[src/rtl/viterbi_frame_ctrl.sv]
// viterbi_frame_ctrl: assembles coded symbol pairs into one decoder frame,
// pulses the decoder clear, waits out the decode latency, then holds the result.
//
// Ports:
//   clk, rst_n               clock, async active-low reset
//   sym_valid/sym_ready      upstream pair handshake
//   sym_data[1:0]            coded pair, [1] transmitted first
//   sym_last                 final pair of a (possibly short) frame
//   dec_dat[2N-1:0]          frame to decoder dat
//   dec_start                decoder ready
//   dec_reset                decoder active-low reset
//   dec_out[N-1:0]           decoder result
//   out_valid/out_ready      downstream handshake
//   out_data[N-1:0]          decoded bits, [N-1] first
//   out_len                  number of meaningful bits
//   busy                     high outside FILL
//   frame_cnt[15:0]          frames delivered, wrapping
module viterbi_frame_ctrl #(
   parameter  int N_BITS  = 7,
   parameter  int DEC_LAT = 8,
   localparam int DW      = 2 * N_BITS,
   localparam int LW      = $clog2(N_BITS + 1)
) (
   input  logic              clk,
   input  logic              rst_n,
   input  logic              sym_valid,
   input  logic [1:0]        sym_data,
   input  logic              sym_last,
   output logic              sym_ready,
   output logic [DW-1:0]     dec_dat,
   output logic              dec_start,
   output logic              dec_reset,
   input  logic [N_BITS-1:0] dec_out,
   output logic              out_valid,
   output logic [N_BITS-1:0] out_data,
   output logic [LW-1:0]     out_len,
   input  logic              out_ready,
   output logic              busy,
   output logic [15:0]       frame_cnt
);

   localparam int CW = (DEC_LAT > 1) ? $clog2(DEC_LAT) : 1;
   localparam logic [CW-1:0] LAT_END   = CW'(DEC_LAT - 1);
   localparam logic [LW-1:0] LAST_PAIR = LW'(N_BITS - 1);

   typedef enum logic [1:0] {
      S_FILL,
      S_CLR,
      S_WAIT,
      S_OUT
   } state_t;

   state_t            state_q, state_d;
   logic [DW-1:0]     dat_q, dat_d;
   logic [LW-1:0]     cnt_q, cnt_d;
   logic [CW-1:0]     lat_q, lat_d;
   logic [N_BITS-1:0] odata_q, odata_d;
   logic [LW-1:0]     olen_q, olen_d;
   logic [15:0]       frame_cnt_q, frame_cnt_d;
   logic              dec_reset_q;

   always_ff @(posedge clk or negedge rst_n) begin
      if (!rst_n) begin
         state_q     <= S_FILL;
         dat_q       <= '0;
         cnt_q       <= '0;
         lat_q       <= '0;
         odata_q     <= '0;
         olen_q      <= '0;
         frame_cnt_q <= '0;
         dec_reset_q <= 1'b0;
      end else begin
         state_q     <= state_d;
         dat_q       <= dat_d;
         cnt_q       <= cnt_d;
         lat_q       <= lat_d;
         odata_q     <= odata_d;
         olen_q      <= olen_d;
         frame_cnt_q <= frame_cnt_d;
         // registered so the decoder stays in reset for the first
         // cycle after our own reset releases
         dec_reset_q <= (state_d != S_CLR);
      end
   end

   always_comb begin
      state_d     = state_q;
      dat_d       = dat_q;
      cnt_d       = cnt_q;
      lat_d       = lat_q;
      odata_d     = odata_q;
      olen_d      = olen_q;
      frame_cnt_d = frame_cnt_q;
      unique case (state_q)
         S_FILL: begin
            if (sym_valid) begin
               // pair k lands MSB-first at [2N-1-2k -: 2]
               for (int k = 0; k < N_BITS; k++) begin
                  if (cnt_q == LW'(k)) begin
                     dat_d[DW-1-2*k -: 2] = sym_data;
                  end
               end
               cnt_d = cnt_q + 1'b1;
               if (cnt_q == LAST_PAIR || sym_last) begin
                  olen_d  = cnt_q + 1'b1;
                  state_d = S_CLR;
               end
            end
         end
         S_CLR: begin
            lat_d   = '0;
            state_d = S_WAIT;
         end
         S_WAIT: begin
            if (lat_q == LAT_END) begin
               // bits beyond the received pairs decode from the
               // zero padding and carry no information
               odata_d = dec_out &
                         ~({N_BITS{1'b1}} >> olen_q);
               state_d = S_OUT;
            end else begin
               lat_d = lat_q + 1'b1;
            end
         end
         S_OUT: begin
            if (out_ready) begin
               frame_cnt_d = frame_cnt_q + 16'd1;
               cnt_d       = '0;
               dat_d       = '0;
               state_d     = S_FILL;
            end
         end
         default: state_d = S_FILL;
      endcase
   end

   assign sym_ready = (state_q == S_FILL);
   assign busy      = (state_q != S_FILL);
   assign dec_start = (state_q == S_WAIT);
   assign out_valid = (state_q == S_OUT);
   assign dec_reset = dec_reset_q;
   assign dec_dat   = dat_q;
   assign out_data  = odata_q;
   assign out_len   = olen_q;
   assign frame_cnt = frame_cnt_q;

endmodule

[config.mk]
export PLATFORM = asap7
export DESIGN_NAME = viterbi_frame_ctrl
export DESIGN_NICKNAME = d
export VERILOG_FILES = /design/src/rtl/viterbi_frame_ctrl.sv
export SDC_FILE = /design/constraint.sdc
export NUM_CORES = 1
export LEC_CHECK = 0
export BUFFER_PORTS_ARGS = -buffer_cell BUFx2_ASAP7_75t_R
export CORE_ASPECT_RATIO = 1.2
export CORE_UTILIZATION = 55
export CORNER = WC
export CTS_BUF_LIST = BUFx4_ASAP7_75t_R
export DETAILED_ROUTE_END_ITERATION = 8
export PLACE_DENSITY_LB_ADDON = 0.1
export SLEW_MARGIN = 15
export SYNTH_ARGS = -nofsm -noshare
export SYNTH_HDL_FRONTEND = slang
export SYNTH_SLANG_ARGS = --single-unit
[constraint.sdc]
# times in ps, capacitances in fF
create_clock -name clk -period 640 [get_ports clk]
set_clock_uncertainty 20 [all_clocks]
set_input_delay 96 -clock clk [delete_from_list [all_inputs] [get_ports clk]]
set_output_delay 96 -clock clk [all_outputs]
set_load 2 [all_outputs]
[asap7_excerpts/config.mk]
# Excerpt of asap7/config.mk
# A value set with ?= is a default, which the design's own settings replace.
export DONT_USE_CELLS          = *x1p*_ASAP7* *xp*_ASAP7*
export DONT_USE_CELLS          += SDF* ICG*
export IO_PLACER_H             ?= M4
export IO_PLACER_V             ?= M5
export PLACE_DENSITY ?= 0.60
export MIN_ROUTING_LAYER       ?= M2
export MIN_CLK_ROUTING_LAYER   ?= M4
export MAX_ROUTING_LAYER       ?= M7
[asap7_excerpts/tech.lef]
# Excerpt of asap7/lef/asap7_tech_1x_201209.lef
LAYER M1
  TYPE ROUTING ;
  DIRECTION VERTICAL ;
  PITCH 0.036 ;
  WIDTH 0.018 ;
END M1
LAYER M2
  TYPE ROUTING ;
  DIRECTION HORIZONTAL ;
  WIDTH 0.018 ;
  PITCH 0.045 0.036 ;
END M2
LAYER M3
  TYPE ROUTING ;
  DIRECTION VERTICAL ;
  PITCH 0.036 ;
  WIDTH 0.018 ;
END M3
LAYER M4
  TYPE ROUTING ;
  DIRECTION HORIZONTAL ;
  PITCH 0.048 ;
  WIDTH 0.024 ;
END M4
LAYER M5
  TYPE ROUTING ;
  DIRECTION VERTICAL ;
  PITCH 0.048 ;
  WIDTH 0.024 ;
END M5
LAYER M6
  TYPE ROUTING ;
  DIRECTION HORIZONTAL ;
  PITCH 0.064 ;
  WIDTH 0.032 ;
END M6
LAYER M7
  TYPE ROUTING ;
  DIRECTION VERTICAL ;
  PITCH 0.064 ;
  WIDTH 0.032 ;
  TYPE ROUTING ;
  DIRECTION VERTICAL ;
END M7
# Excerpt of asap7/lef/asap7sc7p5t_28_R_1x_220121a.lef
SITE asap7sc7p5t
  CLASS CORE ;
  SIZE 0.054 BY 0.270 ;
END asap7sc7p5t
[asap7_excerpts/setRC.tcl]
# Excerpt of asap7/setRC.tcl
# kohm/um and fF/um, for estimates until the routed wires are extracted.
set_layer_rc -layer M2 -resistance 4.62311E-02 -capacitance 1.84542E-01
set_layer_rc -layer M3 -resistance 3.63251E-02 -capacitance 1.53955E-01
set_layer_rc -layer M4 -resistance 2.03083E-02 -capacitance 1.89434E-01
set_layer_rc -layer M5 -resistance 1.93005E-02 -capacitance 1.71593E-01
set_layer_rc -layer M6 -resistance 1.18619E-02 -capacitance 1.76146E-01
set_layer_rc -layer M7 -resistance 1.25311E-02 -capacitance 1.47030E-01
set_wire_rc -signal -resistance 3.23151E-02 -capacitance 1.73323E-01
set_wire_rc -clock -resistance 5.13971E-02 -capacitance 1.44549E-01
[asap7_excerpts/cells.lib]
/* An excerpt, not the whole library; the values are those that the flow read. It holds, for a
   selection of cell families, the type with the most total area after synthesis (run 1). Some cells
   of the worst setup path after layout (run 1) are included. Delay tables are given for some arcs
   of that path. All files have the units and conditions of the first. Everything else is left out.
   */
/* asap7/lib/NLDM/asap7sc7p5t_AO_RVT_SS_nldm_211120.lib.gz */
library (asap7sc7p5t_AO_RVT_SS_nldm_211120) {
  delay_model : table_lookup;
  capacitive_load_unit (1,ff);
  leakage_power_unit : "1pW";
  time_unit : "1ps";
  voltage_unit : "1V";
  input_threshold_pct_fall : 50;
  input_threshold_pct_rise : 50;
  nom_temperature : 100;
  nom_voltage : 0.63;
  output_threshold_pct_fall : 50;
  output_threshold_pct_rise : 50;
  slew_lower_threshold_pct_fall : 10;
  slew_lower_threshold_pct_rise : 10;
  slew_upper_threshold_pct_fall : 90;
  slew_upper_threshold_pct_rise : 90;
  operating_conditions (PVT_0P63V_100C) {
    process : 1;
    temperature : 100;
    voltage : 0.63;
  }
  cell (AO21x1_ASAP7_75t_R) {
    area : 0.08748;
    leakage_power () {
      value : 1595.57;
    }
    pin (Y) {
      direction : output;
      function : "(A1 * A2) + (B)";
      max_capacitance : 46.08;
    }
    pin (A1) {
      direction : input;
      capacitance : 0.514506;
    }
    pin (A2) {
      direction : input;
      capacitance : 0.528252;
    }
    pin (B) {
      direction : input;
      capacitance : 0.529141;
    }
  }
}
/* asap7/lib/NLDM/asap7sc7p5t_INVBUF_RVT_SS_nldm_220122.lib.gz */
library (asap7sc7p5t_INVBUF_RVT_SS_nldm_211120) {
  lu_table_template (delay_template_7x7_x1) {
    variable_1 : input_net_transition;
    variable_2 : total_output_net_capacitance;
  }
  cell (INVx1_ASAP7_75t_R) {
    area : 0.04374;
    leakage_power () {
      value : 707.158;
    }
    pin (Y) {
      direction : output;
      function : "!A";
      max_capacitance : 46.08;
    }
    pin (A) {
      direction : input;
      capacitance : 0.578766;
    }
  }
  cell (INVx4_ASAP7_75t_R) {
    area : 0.08748;
    pin (Y) {
      direction : output;
      function : "!A";
      max_capacitance : 184.32;
      timing () {
        related_pin : "A";
        timing_sense : negative_unate;
        timing_type : combinational;
        cell_rise (delay_template_7x7_x1) {
          index_1 ("5, 10, 20, 40, 80, 160, 320");
          index_2 ("2.88, 5.76, 11.52, 23.04, 46.08, 92.16, 184.32");
          values ( \
            "9.30112, 14.0842, 23.317, 41.8386, 78.8539, 152.86, 300.86", \
            "11.1185, 15.8046, 25.1258, 43.6477, 80.6309, 154.612, 302.613", \
            "14.5135, 19.4828, 28.7898, 47.4417, 84.4313, 158.437, 306.26", \
            "19.2144, 26.0585, 36.3191, 54.8211, 92.11, 166.13, 314.061", \
            "25.3503, 34.9555, 49.2317, 70.1159, 106.984, 180.638, 328.333", \
            "33.1468, 46.2314, 66.203, 95.5096, 137.691, 211.106, 358.591", \
            "42.8763, 61.0605, 88.4635, 128.598, 187.184, 272.361, 420.526" \
          );
        }
      }
    }
    pin (A) {
      direction : input;
      capacitance : 2.17094;
    }
  }
}
/* asap7/lib/NLDM/asap7sc7p5t_SEQ_RVT_SS_nldm_220123.lib */
library (asap7sc7p5t_SEQ_RVT_SS_nldm_220123) {
  cell (DFFASRHQNx1_ASAP7_75t_R) {
    area : 0.37908;
    leakage_power () {
      value : 4004.39;
    }
    pin (QN) {
      direction : output;
      function : "IQN";
      max_capacitance : 46.08;
    }
    pin (CLK) {
      direction : input;
      capacitance : 0.433982;
    }
    pin (D) {
      direction : input;
      capacitance : 0.527811;
    }
    pin (RESETN) {
      direction : input;
      capacitance : 0.704025;
    }
    pin (SETN) {
      direction : input;
      capacitance : 1.02641;
    }
    ff (IQN,IQNN) {
      clear : "!SETN";
      clocked_on : "CLK";
      next_state : "!D";
      preset : "!RESETN";
    }
  }
}
/* asap7/lib/NLDM/asap7sc7p5t_SIMPLE_RVT_SS_nldm_211120.lib.gz */
library (asap7sc7p5t_SIMPLE_RVT_SS_nldm_211120) {
  lu_table_template (delay_template_7x7_x1) {
    variable_1 : input_net_transition;
    variable_2 : total_output_net_capacitance;
  }
  cell (AND4x1_ASAP7_75t_R) {
    area : 0.10206;
    pin (Y) {
      direction : output;
      function : "(A * B * C * D)";
      max_capacitance : 46.08;
      timing () {
        related_pin : "C";
        timing_sense : positive_unate;
        timing_type : combinational;
        cell_rise (delay_template_7x7_x1) {
          index_1 ("5, 10, 20, 40, 80, 160, 320");
          index_2 ("0.72, 1.44, 2.88, 5.76, 11.52, 23.04, 46.08");
          values ( \
            "42.6925, 49.1964, 60.2025, 79.7712, 117.068, 190.849, 338.085", \
            "43.8731, 50.4085, 61.403, 80.9783, 118.27, 192.053, 339.292", \
            "45.9436, 52.4657, 63.4462, 83.0144, 120.322, 194.108, 341.348", \
            "49.8562, 56.3401, 67.2773, 86.8373, 124.142, 197.926, 345.17", \
            "56.5809, 63.245, 74.4758, 94.2059, 131.554, 205.337, 352.605", \
            "67.1989, 74.1178, 85.4863, 105.533, 143.366, 217.299, 364.518", \
            "83.2477, 90.7272, 102.639, 123.149, 161.103, 235.43, 382.97" \
          );
        }
      }
    }
    pin (A) {
      direction : input;
      capacitance : 0.553061;
    }
    pin (B) {
      direction : input;
      capacitance : 0.510941;
    }
    pin (C) {
      direction : input;
      capacitance : 0.507309;
    }
    pin (D) {
      direction : input;
      capacitance : 0.526481;
    }
  }
  cell (XNOR2x2_ASAP7_75t_R) {
    area : 0.16038;
    leakage_power () {
      value : 3279.96;
    }
    pin (Y) {
      direction : output;
      function : "(A * B) + (!A * !B)";
      max_capacitance : 92.16;
    }
    pin (A) {
      direction : input;
      capacitance : 0.902191;
    }
    pin (B) {
      direction : input;
      capacitance : 0.858791;
    }
  }
}
## Cells and area after synthesis (run 1), for the excerpt's cell types

Cells by type:

| cell type | number | area of all instances (µm²) |
|---|---|---|
| DFFASRHQNx1 | 49 | 18.575 |
| XNOR2x2 | 15 | 2.406 |
| INVx1 | 52 | 2.274 |
| AO21x1 | 24 | 2.100 |
| AND4x1 | 10 | 1.021 |
| INVx4 | 1 | 0.087 |
| types not in the excerpt (23) | 105 | 11.197 |
| all cells | 256 | 37.660 |

## Slew, load and delay along the final worst setup path (run 1)

With extracted wires. A load is pins plus wire; the timer also models wire resistance, so a delay can differ from the table's value at that load.

| launch | value |
|---|---|
| path type | register -> register |
| launch clock arrival | 81.7 ps |

Arc by arc:

| cell type | pins | edges | input wire delay (ps) | input slew (ps) | fanout | output load (fF) | cell delay (ps) |
|---|---|---|---|---|---|---|---|
| DFFASRHQNx1 | CLK->QN | rise->fall | 0.0 | 39.8 | 8 | 6.28 | 139.6 |
| OR2x2 | B->Y | fall->fall | 0.3 | 93.7 | 17 | 13.39 | 90.6 |
| INVx4 | A->Y | fall->rise | 0.6 | 80.6 | 4 | 3.16 | 26.3 |
| AO21x1 | A2->Y | rise->rise | 0.1 | 32.4 | 18 | 14.53 | 120.6 |
| AND4x1 | C->Y | rise->rise | 3.4 | 222.8 | 1 | 0.70 | 73.3 |
| AO21x1 | B->Y | rise->rise | 0.1 | 26.7 | 1 | 0.57 | 25.8 |

| end of the path | value |
|---|---|
| data arrival time | 562.5 ps |
| data required time | 677.2 ps |
| slack | 114.7 ps |

==> flow_results.xml, run 1 <==
<?xml version="1.0" encoding="UTF-8"?>
<metrics>
  <group name="status">
    <metric name="status" unit="">finished clean</metric>
  </group>
  <group name="worst_hold_path">
    <metric name="min-delay-start" unit="">sym_last</metric>
    <metric name="timing.hold.worst_path_depth" unit="">2</metric>
    <metric name="min_path_type" unit="">primary input to flop</metric>
    <metric name="holdPathEnd" unit="">dec_reset$_DFF_PN0_</metric>
  </group>
  <group name="timing">
    <metric name="grt_setup_unrepaired" unit="">no</metric>
    <metric name="post-route-period-util" unit="%">82.07</metric>
    <metric name="final_setup_vio_count" unit="">0</metric>
    <metric name="worst_slew_pin_tran" unit="ps">222.8</metric>
    <metric name="final.min_clock_period" unit="ps">525.3</metric>
    <metric name="final.setup.tns" unit="ps">0</metric>
    <metric name="fmax" unit="MHz">1904</metric>
    <metric name="max_slew_margin" unit="%">30.38</metric>
    <metric name="slew_violations" unit="">0</metric>
    <metric name="finalHoldViolations" unit="">0</metric>
  </group>
  <group name="setup_path">
    <metric name="reg2reg_slack" unit="ps">115</metric>
    <metric name="critical_path.max_fanout" unit="">18</metric>
    <metric name="critical_path.startpoint_type" unit="">flop</metric>
    <metric name="worst-r2r-cell-count" unit="">5</metric>
    <metric name="slowest_library_cell_on_the_worst_path" unit="">DFFASRHQNx1</metric>
    <metric name="critical_path.endpoint_type" unit="">flop</metric>
    <metric name="cp.buffers_inverters" unit="">1</metric>
    <metric name="crit_required" unit="ps">677</metric>
    <metric name="crit_arrival" unit="ps">562</metric>
    <metric name="timing_worst_setup_path_type" unit="">flop to flop</metric>
    <metric name="cpMostUsedCell" unit="">AO21x1</metric>
    <metric name="crit_family" unit="">simple AND/OR/NAND/NOR gates</metric>
    <metric name="max_stage_delay" unit="ps">140</metric>
    <metric name="timing.rr.start" unit="">state_q[0]$_DFF_PN0_</metric>
    <metric name="rr_endpoint" unit="">dec_dat[8]$_DFFE_PN0P_</metric>
    <metric name="critical_path.cell_chain" unit="">OR2x2 &gt; INVx4 &gt; AO21x1 &gt; AND4x1 &gt; AO21x1</metric>
  </group>
  <group name="final_layout">
    <metric name="multi_input_comb_area" unit="µm²">15.56</metric>
    <metric name="final_net_count" unit="">374</metric>
    <metric name="fillCellCount" unit="">386</metric>
    <metric name="design_area" unit="µm²">45.66</metric>
    <metric name="layout_commonest_cell" unit="">BUFx2</metric>
    <metric name="sequential_cell_area" unit="µm²">18.57</metric>
    <metric name="fraction_of_final_layout_cells_sized_beyond_drive_strength_1" unit="%">30.19</metric>
    <metric name="most_frequent_cells_in_the_layout" unit="">BUFx2 (60), INVx1 (52), DFFASRHQNx1 (49), TIEHIx1 (49), AO21x1 (24)</metric>
    <metric name="n_antenna_cell" unit="">0</metric>
    <metric name="flow.area_growth_from_synthesis" unit="%">21.25</metric>
  </group>
  <group name="clock_tree">
    <metric name="tritoncts.num_buffers" unit="">5</metric>
    <metric name="clock_slew_seen_by_the_registers_of_the_worst_setup_and_hold_paths" unit="ps">40</metric>
    <metric name="numClockSinks" unit="">49</metric>
    <metric name="cts-root-buf" unit="">BUFx4</metric>
    <metric name="post-cts-setup-buffer-count" unit="">0</metric>
    <metric name="cts_htree_levels" unit="">2</metric>
    <metric name="postCtsResizedCells" unit="">0</metric>
    <metric name="tritoncts_clock_tree" unit="">done</metric>
    <metric name="ctsLongestPathBuffers" unit="">2</metric>
    <metric name="cts_hold_repair.buffers" unit="">0</metric>
    <metric name="clk-insertion-delay-late" unit="ps">83</metric>
  </group>
  <group name="routing">
    <metric name="first_iter_violations" unit="">40</metric>
    <metric name="postRouteAntennaNets" unit="">0</metric>
    <metric name="vias" unit="">2626</metric>
    <metric name="drt-vias-per-instance" unit="">6.150</metric>
    <metric name="drc_errors" unit="">0</metric>
    <metric name="m4_length" unit="µm">57</metric>
    <metric name="dr_wl_m3" unit="µm">342</metric>
    <metric name="wire_per_inst" unit="µm">1.539</metric>
    <metric name="m2_length" unit="µm">224</metric>
    <metric name="drt_wirelength" unit="µm">657</metric>
    <metric name="dr.pass1.iters" unit="">3</metric>
  </group>
  <group name="synth">
    <metric name="ys_seq_elements" unit="">49</metric>
    <metric name="synthesis.area" unit="µm²">37.66</metric>
    <metric name="post_synth_inst_count" unit="">256</metric>
    <metric name="avgSynthCellArea" unit="µm²">0.1471</metric>
    <metric name="ys_seq_area_share" unit="%">49.32</metric>
    <metric name="yosys.cell_types.count" unit="">29</metric>
    <metric name="yosysWarningCount" unit="">1</metric>
  </group>
  <group name="global_routing">
    <metric name="grt_remaining_overflow" unit="">0</metric>
    <metric name="grt_pass1_wl" unit="µm">1076</metric>
    <metric name="number_of_global_route_vias_before_repair" unit="">2461</metric>
    <metric name="largest_net_degree_at_the_start_of_global_routing" unit="">34</metric>
    <metric name="grt.total_usage" unit="%">7.936</metric>
  </group>
  <group name="floorplan">
    <metric name="die_area" unit="µm²">105.7</metric>
    <metric name="design.core.area" unit="µm²">66.88</metric>
    <metric name="fp.dieW" unit="µm">9.553</metric>
    <metric name="ios" unit="">59</metric>
    <metric name="chipHeight" unit="µm">11.06</metric>
    <metric name="std_cell_rows" unit="">33</metric>
    <metric name="starting_density_of_the_core" unit="%">56.31</metric>
  </group>
  <group name="placement">
    <metric name="dpl_cell_area" unit="µm²">44.94</metric>
    <metric name="place.detailed.hpwl" unit="µm">502.3</metric>
    <metric name="io_buffers" unit="">58</metric>
    <metric name="gp_congestion" unit="">0.5423</metric>
  </group>
  <group name="power">
    <metric name="power.leakage" unit="nW">407.1</metric>
    <metric name="power_density" unit="nW/µm²">6743</metric>
    <metric name="max-vdd-ir-drop" unit="mV">1.563</metric>
  </group>
  <group name="flow_run">
    <metric name="max_cap_viol_count" unit="">0</metric>
  </group>
</metrics>
-- cell usage after synthesis --
| cell | count | area share (%) |
|---|---|---|
| AO21x2 | 2 | 0.54 |
| AND2x2 | 5 | 1.2 |
| OR4x1 | 14 | 3.8 |
| OA21x2 | 7 | 1.9 |
| OR5x1 | 2 | 0.62 |
| INVx1 | 52 | 6.0 |
| AND3x1 | 6 | 1.4 |
| XNOR2x2 | 15 | 6.4 |
| AO21x1 | 24 | 5.6 |
| OA31x2 | 1 | 0.58 |
| BUFx3 | 2 | 0.46 |
| BUFx6f | 4 | 1.5 |
| OR3x1 | 11 | 2.6 |
| INVx4 | 1 | 0.23 |
| XNOR2x1 | 3 | 1.4 |
| AOI21x1 | 4 | 1.2 |
| OAI21x1 | 9 | 2.8 |
| NAND2x1 | 12 | 2.8 |
| BUFx2 | 5 | 0.97 |
| AO31x2 | 3 | 1.9 |
| AOI211x1 | 1 | 0.46 |
| TIEHIx1 | 1 | 0.12 |
| DFFASRHQNx1 | 49 | 49 |
| AND4x1 | 10 | 2.7 |
| NAND2x2 | 1 | 0.39 |
| AND5x1 | 2 | 0.62 |
| NOR2x1 | 4 | 0.93 |
| OR2x2 | 3 | 0.70 |
| OA211x2 | 3 | 0.93 |
-- how the worst max path moves through the flow --
stage | endpoint | slack [ps] | cells past startpoint | from
after detailed placement | dec_dat[8]$_DFFE_PN0P_ | 118 | 5 | state_q[0]$_DFF_PN0_
after global routing | dec_dat[13]$_DFFE_PN0P_ | 102 | 5 | state_q[0]$_DFF_PN0_
final | dec_dat[8]$_DFFE_PN0P_ | 115 | 5 | state_q[0]$_DFF_PN0_
after floorplan | dec_dat[4]$_DFFE_PN0P_ | 215 | 9 | state_q[0]$_DFF_PN0_
after global placement | dec_dat[13]$_DFFE_PN0P_ | 126 | 5 | state_q[0]$_DFF_PN0_
after CTS | dec_dat[8]$_DFFE_PN0P_ | 112 | 5 | state_q[0]$_DFF_PN0_
-- stage by stage --
step                utilization, %  hold slack [ps]  worst slack, ps  cells  total power, mW
floorplan                        -            47.75            214.6    304           0.2433
global placement             67.19            61.12            126.4    419           0.2730
detailed placement           67.19            62.96            118.1    419           0.2756
CTS                          68.28            23.80            112.4    427           0.3099
global route                 68.28            25.19            101.6    427           0.3206
finish                       68.28            25.61            114.7    427           0.3079
-- state kept, by name, indices dropped and copies added, names as in the netlist --
register   cells
frame_cnt     16
lat_q          3
out_len        3
dec_reset      1
state_q        2
out_data       7
dec_dat       14
cnt_q          3
-- layout make-up --
type	count	share of cell area, %
Multi-Input combinational cell	142	34.07
Tap cell	66	4.215
Clock inverter	2	0.2554
Inverter	53	5.172
Tie cell	49	4.693
Clock buffer	6	1.341
Timing Repair Buffer	60	9.579
Sequential cell	49	40.68
-- per-layer routing --
| layer | part of all wire [%] | global-route usage, % | vias up |
|---|---|---|---|
| M3 | 52 | 16.95 | 140 |
| M7 | 0 | 0 | - |
| M1 | - | - | 996 |
| M4 | 8.7 | 2.769 | 42 |
| M6 | 0 | 0 | 0 |
| M5 | 4.9 | 3.163 | 0 |
| M2 | 34 | 15.88 | 1448 |
-- logic make-up after synthesis --
kind of cell	Yosys count	synth area share (%)
other cells	1	0.1161
xor+xnor	18	7.782
simple gates	70	17.65
buf+inv	64	9.253
flops	49	49.32
compound gates	54	15.87
-- power breakdown --
group	internal (mW)	switching [mW]
logic	0.0717	0.0765
clock network	0.0139	0.0216
registers	0.100	0.0238
Power figures use the tool's default switching activity.
==> run 2, diff against run 1 <==
CORE_UTILIZATION = 52   (was 55)
clock period = 420 ps   (was 640 ps; I/O delays follow)
==> run 2 against run 1 <==
  * Non-clock buffer count grew 25
  * Largest power group unchanged
  * Highest routed layer unchanged
  * Die area up 4.6%
  * Sequential cell count unchanged
==> flow_results.xml, run 2 (synthesized netlist as in run 1, its figures left out) <==
<?xml version="1.0" encoding="UTF-8"?>
<metrics>
  <group name="timing">
    <metric name="post-route-period-util" unit="%">96.79</metric>
    <metric name="grt_setup_unrepaired" unit="">no</metric>
    <metric name="worst_slew_pin_tran" unit="ps">132.2</metric>
    <metric name="finalHoldViolations" unit="">0</metric>
    <metric name="hold-worst-slack" unit="ps">3.021</metric>
    <metric name="max_slew_margin" unit="%">58.69</metric>
    <metric name="final.setup.tns" unit="ps">0</metric>
    <metric name="final_setup_vio_count" unit="">0</metric>
    <metric name="slew_violations" unit="">0</metric>
    <metric name="final.min_clock_period" unit="ps">406.5</metric>
    <metric name="fmax" unit="MHz">2460</metric>
  </group>
  <group name="final_layout">
    <metric name="layout_commonest_cell" unit="">BUFx2</metric>
    <metric name="flow.area_growth_from_synthesis" unit="%">27.06</metric>
    <metric name="most_frequent_cells_in_the_layout" unit="">BUFx2 (80), INVx1 (51), DFFASRHQNx1 (49), TIEHIx1 (49), AO21x1 (24)</metric>
    <metric name="design_area" unit="µm²">47.85</metric>
    <metric name="sequential_cell_area" unit="µm²">18.57</metric>
    <metric name="multi_input_comb_area" unit="µm²">15.56</metric>
    <metric name="fillCellCount" unit="">416</metric>
    <metric name="fraction_of_final_layout_cells_sized_beyond_drive_strength_1" unit="%">34.97</metric>
    <metric name="n_antenna_cell" unit="">0</metric>
    <metric name="final_net_count" unit="">399</metric>
    <metric name="flip_flop_count_of_the_largest_register_after_layout" unit="">16</metric>
  </group>
  <group name="setup_path">
    <metric name="max_stage_delay" unit="ps">114</metric>
    <metric name="reg2reg_slack" unit="ps">14</metric>
    <metric name="rr_endpoint" unit="">dec_dat[11]$_DFFE_PN0P_</metric>
    <metric name="crit_family" unit="">flip-flops</metric>
    <metric name="timing.rr.start" unit="">state_q[1]$_DFF_PN0_</metric>
    <metric name="crit_arrival" unit="ps">324</metric>
    <metric name="crit_path_start" unit="">state_q[1]$_DFF_PN0_</metric>
    <metric name="worst-r2r-cell-count" unit="">6</metric>
    <metric name="cpMostUsedCell" unit="">BUFx6f</metric>
    <metric name="timing.critical_path.depth" unit="">4</metric>
    <metric name="critical_path.endpoint_type" unit="">output port</metric>
    <metric name="cp.buffers_inverters" unit="">3</metric>
    <metric name="critical_path.cell_chain" unit="">BUFx6f &gt; NAND2x2 &gt; BUFx6f &gt; BUFx2</metric>
    <metric name="slowest_library_cell_on_the_worst_path" unit="">DFFASRHQNx1</metric>
    <metric name="timing_worst_setup_path_type" unit="">flop to output port</metric>
    <metric name="critical_path.max_fanout" unit="">5</metric>
    <metric name="setup.worst_path.end" unit="">busy</metric>
    <metric name="crit_required" unit="ps">337</metric>
    <metric name="critical_path.startpoint_type" unit="">flop</metric>
  </group>
  <group name="routing">
    <metric name="vias" unit="">2657</metric>
    <metric name="first_iter_violations" unit="">58</metric>
    <metric name="dr.pass1.iters" unit="">2</metric>
    <metric name="m4_length" unit="µm">54</metric>
    <metric name="drt-vias-per-instance" unit="">5.852</metric>
    <metric name="postRouteAntennaNets" unit="">0</metric>
    <metric name="wire_per_inst" unit="µm">1.535</metric>
    <metric name="m2_length" unit="µm">244</metric>
    <metric name="drc_errors" unit="">0</metric>
    <metric name="dr_wl_m3" unit="µm">363</metric>
    <metric name="drt_wirelength" unit="µm">697</metric>
  </group>
  <group name="global_routing">
    <metric name="grt.total_usage" unit="%">7.773</metric>
    <metric name="number_of_global_route_vias_before_repair" unit="">2599</metric>
    <metric name="grt_pass1_wl" unit="µm">1120</metric>
    <metric name="grt_remaining_overflow" unit="">0</metric>
    <metric name="largest_net_degree_at_the_start_of_global_routing" unit="">31</metric>
  </group>
  <group name="floorplan">
    <metric name="std_cell_rows" unit="">34</metric>
    <metric name="chipHeight" unit="µm">11.32</metric>
    <metric name="fp.dieW" unit="µm">9.768</metric>
    <metric name="design.core.area" unit="µm²">70.89</metric>
    <metric name="die_area" unit="µm²">110.6</metric>
    <metric name="starting_density_of_the_core" unit="%">53.13</metric>
    <metric name="ios" unit="">59</metric>
  </group>
  <group name="power">
    <metric name="max-vdd-ir-drop" unit="mV">2.324</metric>
    <metric name="power.leakage" unit="nW">446.2</metric>
    <metric name="power_density" unit="nW/µm²">10310</metric>
  </group>
  <group name="placement">
    <metric name="io_buffers" unit="">58</metric>
    <metric name="gp_congestion" unit="">0.5419</metric>
    <metric name="place.detailed.hpwl" unit="µm">540.5</metric>
    <metric name="dpl_cell_area" unit="µm²">46.41</metric>
  </group>
  <group name="clock_tree">
    <metric name="cts-root-buf" unit="">BUFx4</metric>
    <metric name="tritoncts_clock_tree" unit="">done</metric>
    <metric name="tritoncts.num_buffers" unit="">5</metric>
    <metric name="cts_htree_levels" unit="">2</metric>
    <metric name="clock_slew_seen_by_the_registers_of_the_worst_setup_and_hold_paths" unit="ps">42</metric>
    <metric name="clk-insertion-delay-late" unit="ps">83</metric>
    <metric name="numClockSinks" unit="">49</metric>
    <metric name="ctsLongestPathBuffers" unit="">2</metric>
  </group>
  <group name="status">
    <metric name="status" unit="">finished clean</metric>
  </group>
  <group name="worst_hold_path">
    <metric name="min_path_type" unit="">primary input to flop</metric>
  </group>
  <group name="flow_run">
    <metric name="max_cap_viol_count" unit="">0</metric>
  </group>
</metrics>
[run 2: cell count changes in the layout (fill, tap and decap cells not counted), sizes merged]
| cell | delta |
|---|---|
| BUF | +24 |
| INV | +1 |
[run 2: timing repair]
action | CTS | global route
endpoints found under the setup margin | 2 | 4
setup buffers | 1 | 3
endpoints found under the hold margin | 20 | 0
cloned | 0 | 1
hold buffers | 3 | 0
pin swaps | 1 | 0
gates resized for setup | 2 | 3
[run 2: area by class of cell]
type | count | area share [%]
Timing Repair Buffer | 85 | 13.59
Multi-Input combinational cell | 142 | 32.51
Inverter | 53 | 4.966
Tie cell | 49 | 4.479
Sequential cell | 49 | 38.82
Tap cell | 68 | 4.144
Clock buffer | 5 | 1.066
Clock inverter | 3 | 0.4266
[run 2: how the worst min path moves through the flow]
stage / cells after the start / end / slack, ps / start
after floorplan: 0 / cnt_q[0]$_DFFE_PN0P_ / 15 / rst_n
after global placement: 1 / dec_dat[3]$_DFFE_PN0P_ / 62 / dec_dat[3]$_DFFE_PN0P_
after detailed placement: 1 / out_data[0]$_DFFE_PN0P_ / 63 / out_data[0]$_DFFE_PN0P_
after CTS: 4 / out_data[1]$_DFFE_PN0P_ / 1 / dec_out[1]
after global routing: 4 / out_data[1]$_DFFE_PN0P_ / 3 / dec_out[1]
final: 4 / out_data[1]$_DFFE_PN0P_ / 3 / dec_out[1]
[run 2: power breakdown]
group / leakage [nW] / internal, mW / switching (mW)
Combinational: 321 / 0.128 / 0.135
Sequential: 114 / 0.152 / 0.0242
Clock: 11.1 / 0.0189 / 0.0343
Total: 446 / 0.299 / 0.194
[run 2: layer usage]
metal / share of wire (%) / track usage, % / vias up
M2: 35 / 14.96 / 1429
M4: 7.7 / 2.789 / 38
M1: - / - / 1044
M7: 0 / 0 / -
M5: 4.9 / 2.840 / 0
M3: 52 / 17.32 / 146
M6: 0 / 0 / 0
[run 2: tightest hold or removal path: stages]
cell and delay (ps):
BUFx2 24, INVx1 11, OR4x1 25, OAI21x1 13
[run 2: through the flow]
stage / util [%] / power, mW / setup slack [ps] / std cells
floorplan: - / 0.3726 / 0.01890 / 304
global placement: 65.47 / 0.4330 / 26.76 / 438
detailed placement: 65.47 / 0.4360 / 18.16 / 438
CTS: 66.99 / 0.4905 / 5.312 / 450
global route: 67.50 / 0.5139 / 1.074 / 454
finish: 67.50 / 0.4931 / 13.48 / 454
==> run 3, diff against run 2 <==
CELL_PAD_IN_SITES_DETAIL_PLACEMENT = 2   (was not set)
CELL_PAD_IN_SITES_GLOBAL_PLACEMENT = 2   (was not set)
CORE_UTILIZATION = 34   (was 52)
==> run 3 against run 2 <==
  * Critical path depth did not move
  * Highest routed layer unchanged
  * Routed wire length grew 20%
  * Sequential power hardly changed
  * Sequential share of layout area decreased by 0.71 points
  * Cell count grew 4.6%
  * Fmax decreased by 0.18%
  * Clock power hardly changed
  * Design area is 1.9% higher
  * Via count grew 2.2%
  * First-iteration DRC count down 48%
  * Combinational power rose by 2%
==> flow_results.xml, run 3 (synthesized netlist as in run 1, its figures left out) <==
<?xml version="1.0" encoding="UTF-8"?>
<metrics>
  <group name="status">
    <metric name="status" unit="">finished clean</metric>
  </group>
  <group name="worst_hold_path">
    <metric name="min-delay-start" unit="">dec_out[6]</metric>
    <metric name="min_path_type" unit="">primary input to flop</metric>
    <metric name="timing.hold.worst_path_depth" unit="">3</metric>
    <metric name="holdPathEnd" unit="">out_data[6]$_DFFE_PN0P_</metric>
  </group>
  <group name="final_layout">
    <metric name="postLayoutCoreUtil" unit="%">44.97</metric>
    <metric name="most_frequent_cells_in_the_layout" unit="">BUFx2 (86), INVx1 (51), DFFASRHQNx1 (49), TIEHIx1 (49), AO21x1 (24)</metric>
    <metric name="fraction_of_final_layout_cells_sized_beyond_drive_strength_1" unit="%">35.81</metric>
    <metric name="n_antenna_cell" unit="">0</metric>
    <metric name="flip_flop_count_of_the_largest_register_after_layout" unit="">16</metric>
    <metric name="layout_commonest_cell" unit="">BUFx2</metric>
    <metric name="flow.area_growth_from_synthesis" unit="%">29.42</metric>
    <metric name="design_area" unit="µm²">48.74</metric>
    <metric name="final_net_count" unit="">405</metric>
    <metric name="fillCellCount" unit="">726</metric>
  </group>
  <group name="setup_path">
    <metric name="timing.rr.start" unit="">state_q[0]$_DFF_PN0_</metric>
    <metric name="crit_required" unit="ps">337</metric>
    <metric name="slowest_library_cell_on_the_worst_path" unit="">DFFASRHQNx1</metric>
    <metric name="critical_path.cell_chain" unit="">BUFx6f &gt; NAND2x2 &gt; BUFx6f &gt; BUFx2</metric>
    <metric name="critical_path.endpoint_type" unit="">output port</metric>
    <metric name="worst-r2r-cell-count" unit="">5</metric>
    <metric name="crit_arrival" unit="ps">324</metric>
    <metric name="cpMostUsedCell" unit="">BUFx6f</metric>
    <metric name="timing_worst_setup_path_type" unit="">flop to output port</metric>
    <metric name="critical_path.max_fanout" unit="">4</metric>
    <metric name="rr_endpoint" unit="">out_data[0]$_DFFE_PN0P_</metric>
    <metric name="critical_path.startpoint_type" unit="">flop</metric>
    <metric name="max_stage_delay" unit="ps">112</metric>
    <metric name="reg2reg_slack" unit="ps">13</metric>
  </group>
  <group name="global_routing">
    <metric name="grt.total_usage" unit="%">6.856</metric>
    <metric name="largest_net_degree_at_the_start_of_global_routing" unit="">34</metric>
    <metric name="grt_remaining_overflow" unit="">0</metric>
    <metric name="top_usage_layer" unit="">M3</metric>
    <metric name="m2_use_gr" unit="%">12.58</metric>
    <metric name="number_of_global_route_vias_before_repair" unit="">2864</metric>
    <metric name="grt_pass1_wl" unit="µm">1360</metric>
    <metric name="grt.m3_usage" unit="%">15.94</metric>
    <metric name="groute.layer.m4.usage" unit="%">2.294</metric>
  </group>
  <group name="timing">
    <metric name="grt_setup_unrepaired" unit="">yes</metric>
    <metric name="fmax" unit="MHz">2455</metric>
    <metric name="final.min_clock_period" unit="ps">407.3</metric>
    <metric name="worst_slew_pin_tran" unit="ps">132.7</metric>
    <metric name="post-route-period-util" unit="%">96.97</metric>
    <metric name="final_setup_vio_count" unit="">0</metric>
    <metric name="slew_violations" unit="">0</metric>
    <metric name="max_slew_margin" unit="%">58.54</metric>
    <metric name="worst_slack" unit="ps">12.74</metric>
    <metric name="final.setup.tns" unit="ps">0</metric>
    <metric name="finalHoldViolations" unit="">0</metric>
  </group>
  <group name="floorplan">
    <metric name="fp.dieW" unit="µm">11.61</metric>
    <metric name="design.core.area" unit="µm²">108.4</metric>
    <metric name="std_cell_rows" unit="">42</metric>
    <metric name="ios" unit="">59</metric>
    <metric name="starting_density_of_the_core" unit="%">34.75</metric>
    <metric name="chipHeight" unit="µm">13.53</metric>
    <metric name="die_area" unit="µm²">157.0</metric>
  </group>
  <group name="clock_tree">
    <metric name="cts-root-buf" unit="">BUFx4</metric>
    <metric name="clock_slew_seen_by_the_registers_of_the_worst_setup_and_hold_paths" unit="ps">42</metric>
    <metric name="clk-insertion-delay-late" unit="ps">85</metric>
    <metric name="numClockSinks" unit="">49</metric>
    <metric name="tritoncts_clock_tree" unit="">done</metric>
    <metric name="ctsLongestPathBuffers" unit="">2</metric>
    <metric name="cts_htree_levels" unit="">2</metric>
    <metric name="tritoncts.num_buffers" unit="">5</metric>
  </group>
  <group name="power">
    <metric name="net_sw_power" unit="µW">195.4</metric>
    <metric name="power_density" unit="nW/µm²">10230</metric>
    <metric name="total_power" unit="µW">498.8</metric>
    <metric name="share_clk_of_total_power" unit="%">10.7</metric>
    <metric name="power.switching_fraction" unit="%">39.18</metric>
    <metric name="power.sequential.fraction" unit="%">35.5</metric>
    <metric name="max-vdd-ir-drop" unit="mV">3.428</metric>
    <metric name="power.leakage" unit="nW">454.1</metric>
    <metric name="p_comb_share" unit="%">53.7</metric>
    <metric name="internal_power" unit="µW">302.9</metric>
  </group>
  <group name="placement">
    <metric name="place.detailed.hpwl" unit="µm">655.6</metric>
    <metric name="gp_congestion" unit="">0.5443</metric>
    <metric name="dp_worst_setup_slack" unit="ps">16.39</metric>
    <metric name="dpl_cell_area" unit="µm²">47.27</metric>
    <metric name="io_buffers" unit="">58</metric>
  </group>
  <group name="routing">
    <metric name="vias" unit="">2715</metric>
    <metric name="postRouteAntennaNets" unit="">0</metric>
    <metric name="drc_errors" unit="">0</metric>
    <metric name="drt_wirelength" unit="µm">838</metric>
    <metric name="first_iter_violations" unit="">30</metric>
    <metric name="dr.pass1.iters" unit="">4</metric>
    <metric name="drt-vias-per-instance" unit="">5.716</metric>
    <metric name="wire_per_inst" unit="µm">1.764</metric>
  </group>
  <group name="flow_run">
    <metric name="max_cap_viol_count" unit="">0</metric>
  </group>
</metrics>
## run 3: cell count changes in the layout (fill, tap and decap cells not counted), sizes merged
| cell | before | now |
|---|---|---|
| INV | 56 | 54 |
| BUF | 90 | 97 |
## run 3: how the worst max path moves through the flow
stage | startpoint | endpoint | slack [ps] | cells past startpoint
3_5_place_dp | state_q[0]$_DFF_PN0_ | out_data[4]$_DFFE_PN0P_ | 16 | 5
5_1_grt | state_q[0]$_DFF_PN0_ | busy | -0.9 | 4
2_1_floorplan | state_q[0]$_DFF_PN0_ | dec_dat[4]$_DFFE_PN0P_ | 0.02 | 9
4_1_cts | state_q[0]$_DFF_PN0_ | busy | 2 | 4
6_report | state_q[0]$_DFF_PN0_ | busy | 13 | 4
3_3_place_gp | state_q[0]$_DFF_PN0_ | out_data[4]$_DFFE_PN0P_ | 26 | 5
## run 3: timing repair
action                                  CTS  global route
endpoints found under the hold margin    18             1
pin swaps                                 1             0
setup buffers                             2             2
gates resized for setup                   3             2
hold buffers                              4             1
endpoints found under the setup margin    2             4
## run 3: critical path: cells and delay by family (launching register included)
kind	cells	cell delay, ps
DFF	1	112
buffers and inverters	3	103
and+or+nand+nor	1	25
## run 3: power by group through the flow
stage	clock, mW	combinational (mW)	sequential (mW)
after floorplan	0	0.194	0.178
after global placement	0	0.261	0.180
after detailed placement	0	0.265	0.181
after CTS	0.0556	0.269	0.178
after global routing	0.0583	0.284	0.180
final	0.0535	0.268	0.177
## run 3: area by class of cell
class / instances / area (µm²) / share of cell area [%]
multi-input cells: 142 / 15.56 / 31.92
repair buffers: 91 / 6.969 / 14.30
well taps: 84 / 2.449 / 5.025
tie cells: 49 / 2.143 / 4.397
clock buffers: 6 / 0.6124 / 1.256
clock inverters: 1 / 0.05832 / 0.1197
flip-flops and latches: 49 / 18.57 / 38.11
inverters: 53 / 2.377 / 4.876
## run 3: per-layer routing
metal	wire length, µm	vias up
M7	0	-
M3	463	106
M2	293	1514
M4	47	39
M1	-	1056
M5	33	0
M6	0	0
## run 3: metrics by stage
step,hold WS [ps],cells
after floorplan,14.75,304
after global routing,3.278,475
after global placement,62.33,459
final,8.089,475
after detailed placement,64.25,459
after CTS,3.343,472
